--- config.mk ---
export PLATFORM = ihp-sg13g2
export DESIGN_NAME = mlp_input_sequencer
export DESIGN_NICKNAME = d
export VERILOG_FILES = /design/src/rtl/mlp_seq_pkg.sv /design/src/rtl/mlp_seq_settle_timer.sv /design/src/rtl/mlp_input_sequencer.sv
export SDC_FILE = /design/constraint.sdc
export NUM_CORES = 1
export LEC_CHECK = 0
export ABC_AREA = 1
export BUFFER_PORTS_ARGS = -buffer_cell sg13g2_buf_2
export CORE_ASPECT_RATIO = 1.1
export CORE_MARGIN = 20
export CORE_UTILIZATION = 48
export DETAILED_ROUTE_END_ITERATION = 10
export PLACE_DENSITY = 0.84
export RECOVER_POWER = 25
export SYNTH_ARGS = -nofsm -noshare
export SYNTH_HDL_FRONTEND = slang
export SYNTH_SLANG_ARGS = --single-unit
--- constraint.sdc ---
create_clock -name clk -period 0.8 [get_ports clk]
set_input_delay 0.08 -clock clk [delete_from_list [all_inputs] [get_ports clk]]
set_output_delay 0.08 -clock clk [all_outputs]
set_load 0.05 [all_outputs]
--- src/rtl/mlp_seq_pkg.sv ---
// Shared types and helpers for the printed-MLP input sequencer.
// Optional macro MLP_SEQ_TRIPLE_SAMPLE_EN enables triple sampling with majority vote in the top.
package mlp_seq_pkg;

  localparam int NUM_A_DEF         = 4;
  localparam int WIDTH_A_DEF       = 4;
  localparam int OUTWIDTH_DEF      = 2;
  localparam int SETTLE_CYCLES_DEF = 8;

  typedef enum logic [1:0] {
    LOAD    = 2'd0,
    SETTLE  = 2'd1,
    CAPTURE = 2'd2,
    RESULT  = 2'd3
  } seq_state_e;

  // Single-bit majority; vectors apply it bit by bit.
  function automatic logic maj3(input logic a, input logic b, input logic c);
    return (a & b) | (a & c) | (b & c);
  endfunction

endpackage

--- src/rtl/mlp_seq_settle_timer.sv ---
// Settle-window down-counter: load SETTLE_CYCLES-1, decrement while enabled, done at zero.
module mlp_seq_settle_timer #(
  parameter int SETTLE_CYCLES = 8
) (
  input  logic clk,
  input  logic rst_n,
  input  logic load,
  input  logic en,
  output logic done
);

  localparam int              CW       = $clog2(SETTLE_CYCLES + 1);
  localparam logic [CW-1:0]   LOAD_VAL = CW'(SETTLE_CYCLES - 1);

  logic [CW-1:0] count_q;

  // NOTE: sequential state is updated only with non-blocking assignments so every
  // flop samples pre-edge values regardless of process ordering.
  always_ff @(posedge clk or negedge rst_n) begin
    if (!rst_n) begin
      count_q <= '0;
    end else if (load) begin
      count_q <= LOAD_VAL;
    end else if (en && (count_q != '0)) begin
      count_q <= count_q - 1'b1;
    end
  end

  assign done = (count_q == '0);

endmodule

--- src/rtl/mlp_input_sequencer.sv ---
// Serial feature loader, settle timer and result handshake around the combinational MLP `top`.
// Define MLP_SEQ_TRIPLE_SAMPLE_EN for a 3-cycle capture with bitwise majority and instability flag.
module mlp_input_sequencer
  import mlp_seq_pkg::*;
#(
  parameter int NUM_A         = NUM_A_DEF,
  parameter int WIDTH_A       = WIDTH_A_DEF,
  parameter int OUTWIDTH      = OUTWIDTH_DEF,
  parameter int SETTLE_CYCLES = SETTLE_CYCLES_DEF
) (
  input  logic                       clk,
  input  logic                       rst_n,
  input  logic                       feat_valid,
  output logic                       feat_ready,
  input  logic [WIDTH_A-1:0]         feat_data,
  input  logic                       feat_last,
  output logic [NUM_A*WIDTH_A-1:0]   inp,
  input  logic [OUTWIDTH-1:0]        mlp_out,
  output logic                       res_valid,
  input  logic                       res_ready,
  output logic [OUTWIDTH-1:0]        res_class,
  output logic                       res_error,
  output logic                       busy
);

  localparam int                IDX_W    = (NUM_A > 1) ? $clog2(NUM_A) : 1;
  localparam logic [IDX_W-1:0]  LAST_IDX = IDX_W'(NUM_A - 1);

  seq_state_e                  state_q, state_d;
  logic [IDX_W-1:0]            idx_q;
  logic [NUM_A*WIDTH_A-1:0]    inp_q, inp_d;
  logic                        err_q;
  logic                        accept, sample_end, framing_err;
  logic                        timer_load, timer_done;
  logic                        cap_done, cap_unstable;
  logic [OUTWIDTH-1:0]         cap_cls;

  assign sample_end  = feat_last || (idx_q == LAST_IDX);
  assign framing_err = sample_end && !((idx_q == LAST_IDX) && feat_last);

  mlp_seq_settle_timer #(.SETTLE_CYCLES(SETTLE_CYCLES)) u_timer (
    .clk   (clk),
    .rst_n (rst_n),
    .load  (timer_load),
    .en    (state_q == SETTLE),
    .done  (timer_done)
  );

`ifdef MLP_SEQ_TRIPLE_SAMPLE_EN
  logic [1:0]          cap_cnt_q;
  logic [OUTWIDTH-1:0] s0_q, s1_q;

  // The third sample is taken straight from mlp_out on the final capture edge.
  always_comb begin
    cap_cls = '0;
    for (int b = 0; b < OUTWIDTH; b++) begin
      cap_cls[b] = maj3(s0_q[b], s1_q[b], mlp_out[b]);
    end
    cap_unstable = (s0_q != s1_q) || (s1_q != mlp_out);
  end

  always_ff @(posedge clk or negedge rst_n) begin
    if (!rst_n) begin
      cap_cnt_q <= '0;
      s0_q      <= '0;
      s1_q      <= '0;
    end else if (state_q == CAPTURE) begin
      cap_cnt_q <= cap_done ? 2'd0 : cap_cnt_q + 2'd1;
      if (cap_cnt_q == 2'd0) s0_q <= mlp_out;
      if (cap_cnt_q == 2'd1) s1_q <= mlp_out;
    end
  end
`else
  assign cap_cls      = mlp_out;
  assign cap_unstable = 1'b0;
`endif

  always_ff @(posedge clk or negedge rst_n) begin
    if (!rst_n) state_q <= LOAD;
    else        state_q <= state_d;
  end

  // NOTE: every signal written here gets a default first, so no path leaves it
  // unassigned and no latch is inferred.
  always_comb begin
    state_d    = state_q;
    accept     = 1'b0;
    timer_load = 1'b0;
    cap_done   = 1'b0;
    inp_d      = inp_q;
    for (int i = 0; i < NUM_A; i++) begin
      if (IDX_W'(i) == idx_q) begin
        inp_d[i*WIDTH_A +: WIDTH_A] = feat_data;
      end else if (feat_last && (IDX_W'(i) > idx_q)) begin
        inp_d[i*WIDTH_A +: WIDTH_A] = '0;
      end
    end
    case (state_q)
      LOAD: begin
        if (feat_valid && feat_ready) begin
          accept = 1'b1;
          if (sample_end) begin
            state_d    = SETTLE;
            timer_load = 1'b1;
          end
        end
      end
      SETTLE: begin
        if (timer_done) state_d = CAPTURE;
      end
      CAPTURE: begin
`ifdef MLP_SEQ_TRIPLE_SAMPLE_EN
        if (cap_cnt_q == 2'd2) begin
          cap_done = 1'b1;
          state_d  = RESULT;
        end
`else
        cap_done = 1'b1;
        state_d  = RESULT;
`endif
      end
      RESULT: begin
        if (res_valid && res_ready) state_d = LOAD;
      end
      default: state_d = LOAD;
    endcase
  end

  // feat_ready is registered so it rises one cycle after reset deassert.
  always_ff @(posedge clk or negedge rst_n) begin
    if (!rst_n) begin
      feat_ready <= 1'b0;
      inp_q      <= '0;
      idx_q      <= '0;
      err_q      <= 1'b0;
      res_valid  <= 1'b0;
      res_class  <= '0;
      res_error  <= 1'b0;
    end else begin
      feat_ready <= (state_d == LOAD);
      if (accept) begin
        inp_q <= inp_d;
        err_q <= ((idx_q != '0) && err_q) || framing_err;
        if (!sample_end) idx_q <= idx_q + 1'b1;
      end
      if (cap_done) begin
        res_class <= cap_cls;
        res_error <= err_q || cap_unstable;
        res_valid <= 1'b1;
      end else if (res_valid && res_ready) begin
        res_valid <= 1'b0;
        idx_q     <= '0;
      end
    end
  end

  assign inp  = inp_q;
  assign busy = !((state_q == LOAD) && (idx_q == '0));

endmodule

==> impl_metrics.yaml, run 1 <==
outcome:
  outcome: "finished with violations"
  violations: "setup timing"
clock_tree:
  path_clk_slew_ps: 50
  cts_tree: "done"
  htree_levels: 3
  clkSinkCount: 30
  cts_buffer_depth: 2
  numCtsBuffers: 9
  cts_root_buffer: "buf_2"
  clkLatencyLatePin_ps: 230
placement:
  dp_slack_ps: -43.0
  gp_congestion: 0.541
  dp_hpwl_mm: 3.82
  port_buffers: 32
  dp.cells: 189
grt:
  grt_max_degree: 9
  grtUsagemetal3_pct: 9.60
  overflow: 0
  gr-usage-metal4_pct: 0.439
  use_metal2_pct: 15.7
  track_usage_pct: 6.24
  grt_pass1_vias: 1233
  top_usage_layer: "Metal2"
  grt_pass1_wl_mm: 8.00
  antenna_found_initial: 0
finish:
  final_nets: 222
  drive_gt1_share_pct: 40.8
  num-fill-cells: 213
  num_antenna_cells: 0
  area_delta_synth_final_pct: 30.6
  finalNonFillerCells: 211
critical_path:
  critPathKind: "register to register"
  slowest_stage: "dfrbpq_2"
  worst_ep_required_time_ps: 910
  worstSetupStartpointType: "register"
  path_max_fanout: 4
  cpPeakStageDelay_ps: 220
  arrival_ps: 1000
  crit_top_cell: "nand2_1"
  cp_cell_sequence: "inv_4 > nand2_2 > nor2_2 > buf_2 > o21ai_1 > buf_4 > nand2_1 > nand2_1"
  end_kind: "register"
synth:
  netlist_top_cells_count: "nand2_1, dfrbpq_1, nor2_1, o21ai_1, inv_1"
  yosysTopAreaCellShare_pct: 60.8
  synth_most_common_cell: "nand2_1"
  yosysTopAreaCell: "dfrbpq_1"
  syn_area_um2: 2420
  synth_fp_nets: 156
  synth_seq_cells: 30
  ys.flop_type: "dfrbpq_1"
  syn_avg_cell_area_um2: 16.7
  syn_inst: 145
  yosys-top-cells-area: "dfrbpq_1, nand2_1, o21ai_1"
  yosysWarnings: 1
  yosysSeqAreaShare_pct: 60.8
  synth_cell_types: 16
sta:
  timing.fmax_mhz: 1130
  slew_headroom_pct: 91.1
  timing.final.crit_share_pct: 111
  final_hold_viol_count: 0
  finalSetupViolations: 25
  drv_fanout: 0
  maxSlewViolCount: 0
  fin_crit_ps: 889
  fin_skew_ps: 5.93
  rsz0062_at_grt: "true"
  fin_ws_ps: -88.7
  tightest_slew_ps: 223
  tns_ps: -1090
floorplanning:
  rows: 18
  io_pins: 33
  start_util_pct: 52.9
  core_um2: 4570
  die-area_um2: 12300
  taps: 0
  fp.dieW_um: 108
  die_h_um: 114
route:
  via_per_inst: 5.58
  drtAntennaViolNets: 0
  drt_wl_total_mm: 5.13
  drc: 0
  drt-pass1-iter-count: 4
  wl_metal3_mm: 2.10
  vias: 1178
  post_drt_wl_per_cell_um: 24.3
  drt_iter0_markers: 62
  dr_wl_metal4_um: 210
  drt-metal2-wl_mm: 2.82
pwr:
  p_leak_uw: 0.110
  p_per_area_nw_per_um2: 1780
  finalPower_uw: 5610
  ir_drop_uv: 16200
flow_run:
  cap_violations: 0
worst_hold_path:
  min_path_type: "primary input to register"
power by group:
part	internal, uW	switching [uW]
sequential	2740	227
clock	227	332
combinational	783	1290
total	3750	1850
cells in the final DEF (no fill, tap or decap):
master / instances
a21oi_1: 1
a21oi_2: 2
buf_1: 12
buf_2: 45
buf_4: 1
buf_8: 5
dfrbpq_1: 26
dfrbpq_2: 4
dlygate4sd3_1: 1
inv_1: 13
inv_4: 2
mux2_1: 3
nand2_1: 38
nand2_2: 18
nand2b_1: 2
nand2b_2: 1
nand3_1: 7
nor2_1: 7
nor2_2: 6
nor2b_1: 1
nor2b_2: 2
nor3_1: 1
o21ai_1: 12
xnor2_1: 1
worst max-delay path: cells and delay by family (launching register included):
family | cells | cell delay, ps
buffers and inverters | 3 | 260
AO/OA/AOI/OAI | 1 | 60
flip-flops | 1 | 220
AND/OR/NAND/NOR | 4 | 240
flip-flops by register name, summed over array words and instances (netlist names), 2 cells and up:
name	count
state_q	2
u_timer.count_q	4
idx_q	2
res_class	2
inp	16
worst paths after layout:
| path | startpoint | to | slack, ps | cells after the start |
|---|---|---|---|---|
| max | state_q[0] | inp[9] | -90 | 8 |
| max in group asynchronous | rst_n | res_class[1] | 360 | 2 |
| max reg2reg | state_q[0] | inp[9] | -90 | 8 |
| min | mlp_out[0] | res_class[0] | 50 | 2 |
| min reg2reg | inp[8] | inp[8] | 290 | 2 |
| min in group asynchronous | rst_n | inp[12] | 150 | 1 |
what timing repair did:
item | 4_1_cts | 5_1_grt
pin swaps | 4 | 6
endpoints found under the setup margin | 22 | 30
endpoints found under the hold margin | 1 | 0
resized for setup | 16 | 19
setup buffers | 6 | 6
hold buffers | 1 | 0
layer usage:
layer	vias up	part of all wire, %
Metal5	-	0
Metal4	0	4.1
Metal3	32	41
Metal2	533	55
Metal1	613	-
per-stage QoR:
| stage | area (um2) | util [%] | hold WS, ps |
|---|---|---|---|
| floorplan | 2420 | - | 154 |
| global placement | 2810 | 61.5 | 225 |
| detailed placement | 2810 | 61.5 | 228 |
| CTS | 3040 | 66.5 | 42.1 |
| global route | 3160 | 69.0 | 18.3 |
| finish | 3160 | 69.0 | 50.5 |
kinds of logic after synthesis:
logic type / after synthesis / synth area share, %
AO/OA/AOI/OAI: 15 / 5.63
XOR/XNOR: 1 / 0.601
buffers and inverters: 13 / 3.38
flip-flops: 30 / 60.8
multiplexers: 3 / 2.25
AND/OR/NAND/NOR: 83 / 27.3
area by class of cell:
cell class / count / area [um2] / area share, %
Inverter: 13 / 81.6 / 2.59
Multi-Input combinational cell: 102 / 943 / 29.9
Clock inverter: 2 / 10.9 / 0.345
Timing Repair Buffer: 55 / 562 / 17.8
Clock buffer: 9 / 81.6 / 2.59
Sequential cell: 30 / 1480 / 46.8
No activity file was read; power rests on OpenSTA's default activity.
==> inputs of run 2 (changes only) <==
--- a/config.mk
+++ b/config.mk
@@ -9,10 +9,11 @@
 export BUFFER_PORTS_ARGS = -buffer_cell sg13g2_buf_2
 export CORE_ASPECT_RATIO = 1.1
 export CORE_MARGIN = 20
-export CORE_UTILIZATION = 48
+export CORE_UTILIZATION = 40
 export DETAILED_ROUTE_END_ITERATION = 10
-export PLACE_DENSITY = 0.84
+export PLACE_DENSITY = 0.72
 export RECOVER_POWER = 25
 export SYNTH_ARGS = -nofsm -noshare
 export SYNTH_HDL_FRONTEND = slang
+export SYNTH_HIERARCHICAL = 1
 export SYNTH_SLANG_ARGS = --single-unit
==> run 2 against run 1 <==
Compared with the run above:
- the run still ends with setup timing unresolved
- non-clock buffer count rose by 16
- maximum frequency rose by 1.5%
- core utilization fell by 13 points
- clock-buffer cell count rose by 5
- critical endpoint is now u_timer/count_q[1]
- first-iteration DRC count fell by 26%
- highest routed layer unchanged
- clock power rose by 53%
- hold slack got worse by 28 ps
==> impl_metrics.yaml, run 2 <==
outcome:
  outcome: "finished with violations"
  violations: "setup timing"
floorplanning:
  start_util_pct: 41.7
  rows: 21
  die_h_um: 123
  io_pins: 33
  core_um2: 5940
  fp.dieW_um: 115
  taps: 0
  die-area_um2: 14100
synth:
  synth_compound_area_share_pct: 5.85
  syn_avg_cell_area_um2: 16.2
  yosysSeqAreaShare_pct: 59.3
  yosysTopAreaCell: "dfrbpq_1"
  yosysWarnings: 4
  synth_xor_area_share_pct: 0
  syn_inst: 153
  netlist_top_cells_count: "nand2_1, dfrbpq_1, inv_1"
  synth-simple-area-share_pct: 25.5
  syn_area_um2: 2480
  synth_most_common_cell: "nand2_1"
  synthMuxAreaShare_pct: 2.19
  yosysTopAreaCellShare_pct: 59.3
  synth_fp_nets: 164
  synth_comb_area_leader: "simple AND/OR/NAND/NOR gates"
  ys.flop_type: "dfrbpq_1"
  synth_cell_types: 16
  synth_seq_cells: 30
  yosys-top-cells-area: "dfrbpq_1, nand2_1, nand3_1"
sta:
  timing.fmax_mhz: 1140
  rsz0062_at_grt: "true"
  fin_ws_ps: -75.5
  timing.final.crit_share_pct: 109
  slew_headroom_pct: 91.7
  tightest_slew_ps: 207
  final_hold_viol_count: 0
  fin_crit_ps: 875
  finalSetupViolations: 25
  fin_skew_ps: 4.36
  maxSlewViolCount: 0
  drv_fanout: 0
placement:
  dp_slack_ps: -63.1
  dp_hpwl_mm: 3.51
  gp_congestion: 0.480
  port_buffers: 32
clock_tree:
  htree_levels: 3
  clkSinkCount: 30
  cts_tree: "done"
  cts_root_buffer: "buf_4"
  cts.hold.buffers_added: 0
  cts_buffer_depth: 2
  clkLatencyLatePin_ps: 210
  path_clk_slew_ps: 40
  numCtsBuffers: 9
finish:
  final_common_cell: "buf_2"
  num_antenna_cells: 0
  area_delta_synth_final_pct: 35.2
  largest_register_ffs: 16
  mostFrequentLayoutCells: "buf_2, nand2_1, buf_1, dfrbpq_1, inv_1"
  final_nets: 245
  post-route-util_pct: 56.4
  drive_gt1_share_pct: 35.6
  num-fill-cells: 346
critical_path:
  path_max_fanout: 6
  end_kind: "register"
  path_buf_inv: 3
  worst_ep_required_time_ps: 900
  crit_family: "simple AND/OR/NAND/NOR gates"
  cp_cell_sequence: "inv_4 > nand2_2 > nor2_2 > buf_2 > nand2_2 > inv_4 > a21oi_2 > nand2_1 > nand2_1 > nand2_1"
  arrival_ps: 970
  worstSetupStartpointType: "register"
  crit_top_cell: "nand2_1"
  cpPeakStageDelay_ps: 190
  slowest_stage: "dfrbpq_2"
  critPathKind: "register to register"
pwr:
  sw_frac_of_total_pct: 32.8
  intPower_uw: 4200
  p_sw_uw: 2050
  p_per_area_nw_per_um2: 1860
  ir_drop_uv: 19900
  pwr-share-clk_pct: 13.7
  p_leak_uw: 0.179
  finalPower_uw: 6250
  pwr-share-seq_pct: 48.9
  comb_power_share_pct: 37.4
route:
  drt_iter0_markers: 46
  dr_wl_metal4_um: 49
  drt-pass1-iter-count: 4
  vias: 1226
  post_drt_wl_per_cell_um: 19.5
  drtAntennaViolNets: 0
  via_per_inst: 5.13
  drt_wl_total_mm: 4.65
  drc: 0
  wl_metal3_mm: 1.83
  drt-metal2-wl_mm: 2.77
grt:
  overflow: 0
  grt_max_degree: 9
  grt_pass1_wl_mm: 7.34
  antenna_found_initial: 0
  grt_pass1_vias: 1254
  track_usage_pct: 4.75
worst_hold_path:
  min_path_type: "primary input to register"
flow_run:
  cap_violations: 0
==> run 2: cell types whose count changed after synthesis, moves of 2 or more <==
cell and delta:
nand2_1 -14, nand2b_1 -2, inv_1 +12, nand3_1 +14, nor2b_2 -2, nor2_1 -4
==> run 2: kinds of logic (layout without fill, tap and decap cells) <==
kind of cell / after synthesis / after routing
multiplexers: 3 / 3
buffers and inverters: 27 / 113
AND/OR/NAND/NOR: 77 / 77
flip-flops: 30 / 30
AO/OA/AOI/OAI: 16 / 16
==> run 2: final cells by class <==
cell class                      instances  area [um2]  share of cell area (%)
Inverter                               26         165                    4.92
Clock inverter                          2        10.9                   0.325
Clock buffer                           14         167                    4.98
Multi-Input combinational cell         96         884                    26.4
Sequential cell                        30        1480                    44.1
Timing Repair Buffer                   71         648                    19.3
==> run 2: power by group through the flow <==
stage          Combinational (uW)  Sequential, uW  Clock [uW]
4_1_cts                      2270            3050         881
2_1_floorplan                 762            3710           0
3_5_place_dp                 2110            3060           0
5_1_grt                      2550            3100         951
6_report                     2340            3050         856
3_3_place_gp                 2080            3050           0
==> run 2: per-stage QoR <==
step | area [um2] | hold WS [ps] | std cells | TNS [ps]
finish | 3350 | 22.9 | 239 | -911
global route | 3350 | 9.57 | 239 | -2530
CTS | 3320 | 12.2 | 238 | -434
detailed placement | 2990 | 242 | 214 | -442
global placement | 2990 | 236 | 214 | -116
floorplan | 2490 | 154 | 153 | -563
==> run 2: final timing paths <==
kind                                      endpoint       start  slack, ps  depth (start not counted)
worst max-delay path            u_timer/count_q[1]  state_q[1]        -80                         10
min in group asynchronous                  inp[10]       rst_n        170                          1
worst min register to register               err_q       err_q        290                          2
worst max register to register  u_timer/count_q[1]  state_q[1]        -80                         10
max in group asynchronous                    err_q       rst_n        350                          2
worst min-delay path                     res_valid   res_ready         20                          2
==> run 2: timing repair <==
item                       CTS  global route
pin swaps                   11            11
setup endpoints to repair   22            30
setup buffers                8             2
gates resized for setup     19            12
==> run 2: layer usage <==
metal   vias up  part of all wire (%)  track usage (%)
Metal4        0                   1.1                0
Metal1      676                     -                -
Metal3       21                    39             7.11
Metal2      529                    60             12.3
Metal5        -                     0                0
==> inputs of run 3 (changes only) <==
--- a/config.mk
+++ b/config.mk
@@ -11,7 +11,7 @@
 export CORE_MARGIN = 20
 export CORE_UTILIZATION = 40
 export DETAILED_ROUTE_END_ITERATION = 10
-export PLACE_DENSITY = 0.72
+export PLACE_DENSITY = 0.7
 export RECOVER_POWER = 25
 export SYNTH_ARGS = -nofsm -noshare
 export SYNTH_HDL_FRONTEND = slang
==> constraint.sdc (replaced) <==
create_clock -name clk -period 1 [get_ports clk]
set_input_delay 0.1 -clock clk [delete_from_list [all_inputs] [get_ports clk]]
set_output_delay 0.1 -clock clk [all_outputs]
set_load 0.05 [all_outputs]
==> run 3 against run 2 <==
Compared with the run above:
- the flow now finishes without violations
- global-route usage down 0.051 points
- sequential power down 20%
- highest routed layer is now Metal5
- hold slack worse by 2.3 ps
- flip-flop and latch count unchanged
- design area down 10%
- non-clock buffer count down 28
- die area unchanged
- power down 25%
- largest cell class unchanged
==> impl_metrics.yaml, run 3 (same netlist as run 2, synthesis figures left out) <==
floorplanning:
  die-area_um2: 14100
  io_pins: 33
  taps: 0
  core_um2: 5940
  start_util_pct: 41.7
  die_h_um: 123
  fp.dieW_um: 115
  rows: 21
pwr:
  finalPower_uw: 4680
  p_per_area_nw_per_um2: 1550
  p_sw_uw: 1530
  intPower_uw: 3160
  ir_drop_uv: 9330
  pwr-share-seq_pct: 52.2
  pwr-share-clk_pct: 14.6
  comb_power_share_pct: 33.1
  sw_frac_of_total_pct: 32.6
  p_leak_uw: 0.195
placement:
  dp_hpwl_mm: 3.35
  dp.cells: 194
  gp_congestion: 0.480
  detailed_place.area_um2: 2820
  port_buffers: 32
finish:
  area_delta_synth_final_pct: 21.5
  drive_gt1_share_pct: 26.1
  num-fill-cells: 358
  finalNonFillerCells: 211
  largest_register_ffs: 16
  mostFrequentLayoutCells: "nand2_1, buf_2, dfrbpq_1, inv_1, nand3_1"
  final_nets: 217
  final_common_cell: "nand2_1"
  fin_area_um2: 3010
  num_antenna_cells: 0
sta:
  whs_ps: 20.6
  fin_skew_ps: 5.84
  drv_fanout: 0
  finalSetupViolations: 0
  tns_ps: 0
  timing.final.crit_share_pct: 91.0
  fin_crit_ps: 910
  rsz0062_at_grt: "false"
  timing.fmax_mhz: 1100
  final_hold_viol_count: 0
  slew_headroom_pct: 91.2
  tightest_slew_ps: 222
  maxSlewViolCount: 0
route:
  post_drt_wl_per_cell_um: 20.3
  vias: 1105
  drt_wl_total_mm: 4.29
  drt-pass1-iter-count: 4
  drtAntennaViolNets: 0
  drt_iter0_markers: 40
  via_per_inst: 5.24
  drc: 0
critical_path:
  critPathKind: "register to register"
  worst_ep_required_time_ps: 1100
  end_kind: "register"
  worstSetupStartpointType: "register"
  path_max_fanout: 6
  arrival_ps: 1010
grt:
  antenna_found_initial: 0
  grt_pass1_wl_mm: 7.08
  grt_pass1_vias: 1188
  track_usage_pct: 4.70
  overflow: 0
  grt_max_degree: 9
clock_tree:
  numCtsBuffers: 9
  clkLatencyLatePin_ps: 220
  cts_buffer_depth: 2
  path_clk_slew_ps: 40
  clkSinkCount: 30
  cts_root_buffer: "buf_4"
  cts.hold.buffers_added: 0
  htree_levels: 3
  cts_tree: "done"
worst_hold_path:
  min_path_type: "primary input to register"
flow_run:
  cap_violations: 0
outcome:
  outcome: "completed"
[run 3: cell types whose count changed in the layout (fill, tap and decap cells not counted), sizes merged]
cell	delta
buf	-28
[run 3: metrics by stage]
stage,util [%],worst slack (ps)
after floorplan,-,58.1
after global placement,47.5,97.1
after detailed placement,47.5,65.9
after CTS,50.5,47.5
after global routing,50.7,21.0
final,50.7,89.7
[run 3: per-layer routing]
layer   wire [um]  global-route usage (%)  up-vias  share of wire (%)
Metal1          -                       -      615                  -
Metal4         43                       0        2                1.0
Metal5         14                       0        -               0.33
Metal2       2380                    11.4      474                 55
Metal3       1850                    7.72       14                 43
[run 3: critical path, cell delays in order (launching register included)]
cell and delay, ps:
dfrbpq_1 230, inv_4 40, nand2_2 40, nor2_2 110, buf_2 130, o21ai_1 120
nand2_1 60, nand2_1 50
[run 3: cell type report]
class,count,area (um2),share of cell area [%]
Clock inverter,2,10.9,0.361
Sequential cell,30,1470,48.8
Inverter,26,158,5.24
Clock buffer,14,167,5.54
Timing Repair Buffer,43,374,12.4
Multi-Input combinational cell,96,833,27.6
[run 3: worst paths after layout]
kind                       startpoint                 end  slack [ps]  depth (start not counted)
max reg2reg                state_q[1]             inp[10]          90                          7
min reg2reg                    inp[1]              inp[1]         290                          2
max                        state_q[1]             inp[10]          90                          7
min in group asynchronous       rst_n  u_timer/count_q[2]         230                          1
max in group asynchronous       rst_n              inp[1]         490                          2
min                         res_ready           res_valid          20                          2
[run 3: repair_timing]
| action | in CTS | in global routing |
|---|---|---|
| setup buffers | 0 | 1 |
| endpoints found under the setup margin | 0 | 9 |
| gates resized for setup | 0 | 4 |
[run 3: power groups by stage]
| stage | combinational, uW | clock, uW | sequential [uW] |
|---|---|---|---|
| after detailed placement | 1560 | 0 | 2470 |
| after global placement | 1550 | 0 | 2460 |
| after floorplan | 607 | 0 | 2960 |
| final | 1550 | 686 | 2450 |
| after global routing | 1700 | 764 | 2490 |
| after CTS | 1570 | 707 | 2450 |
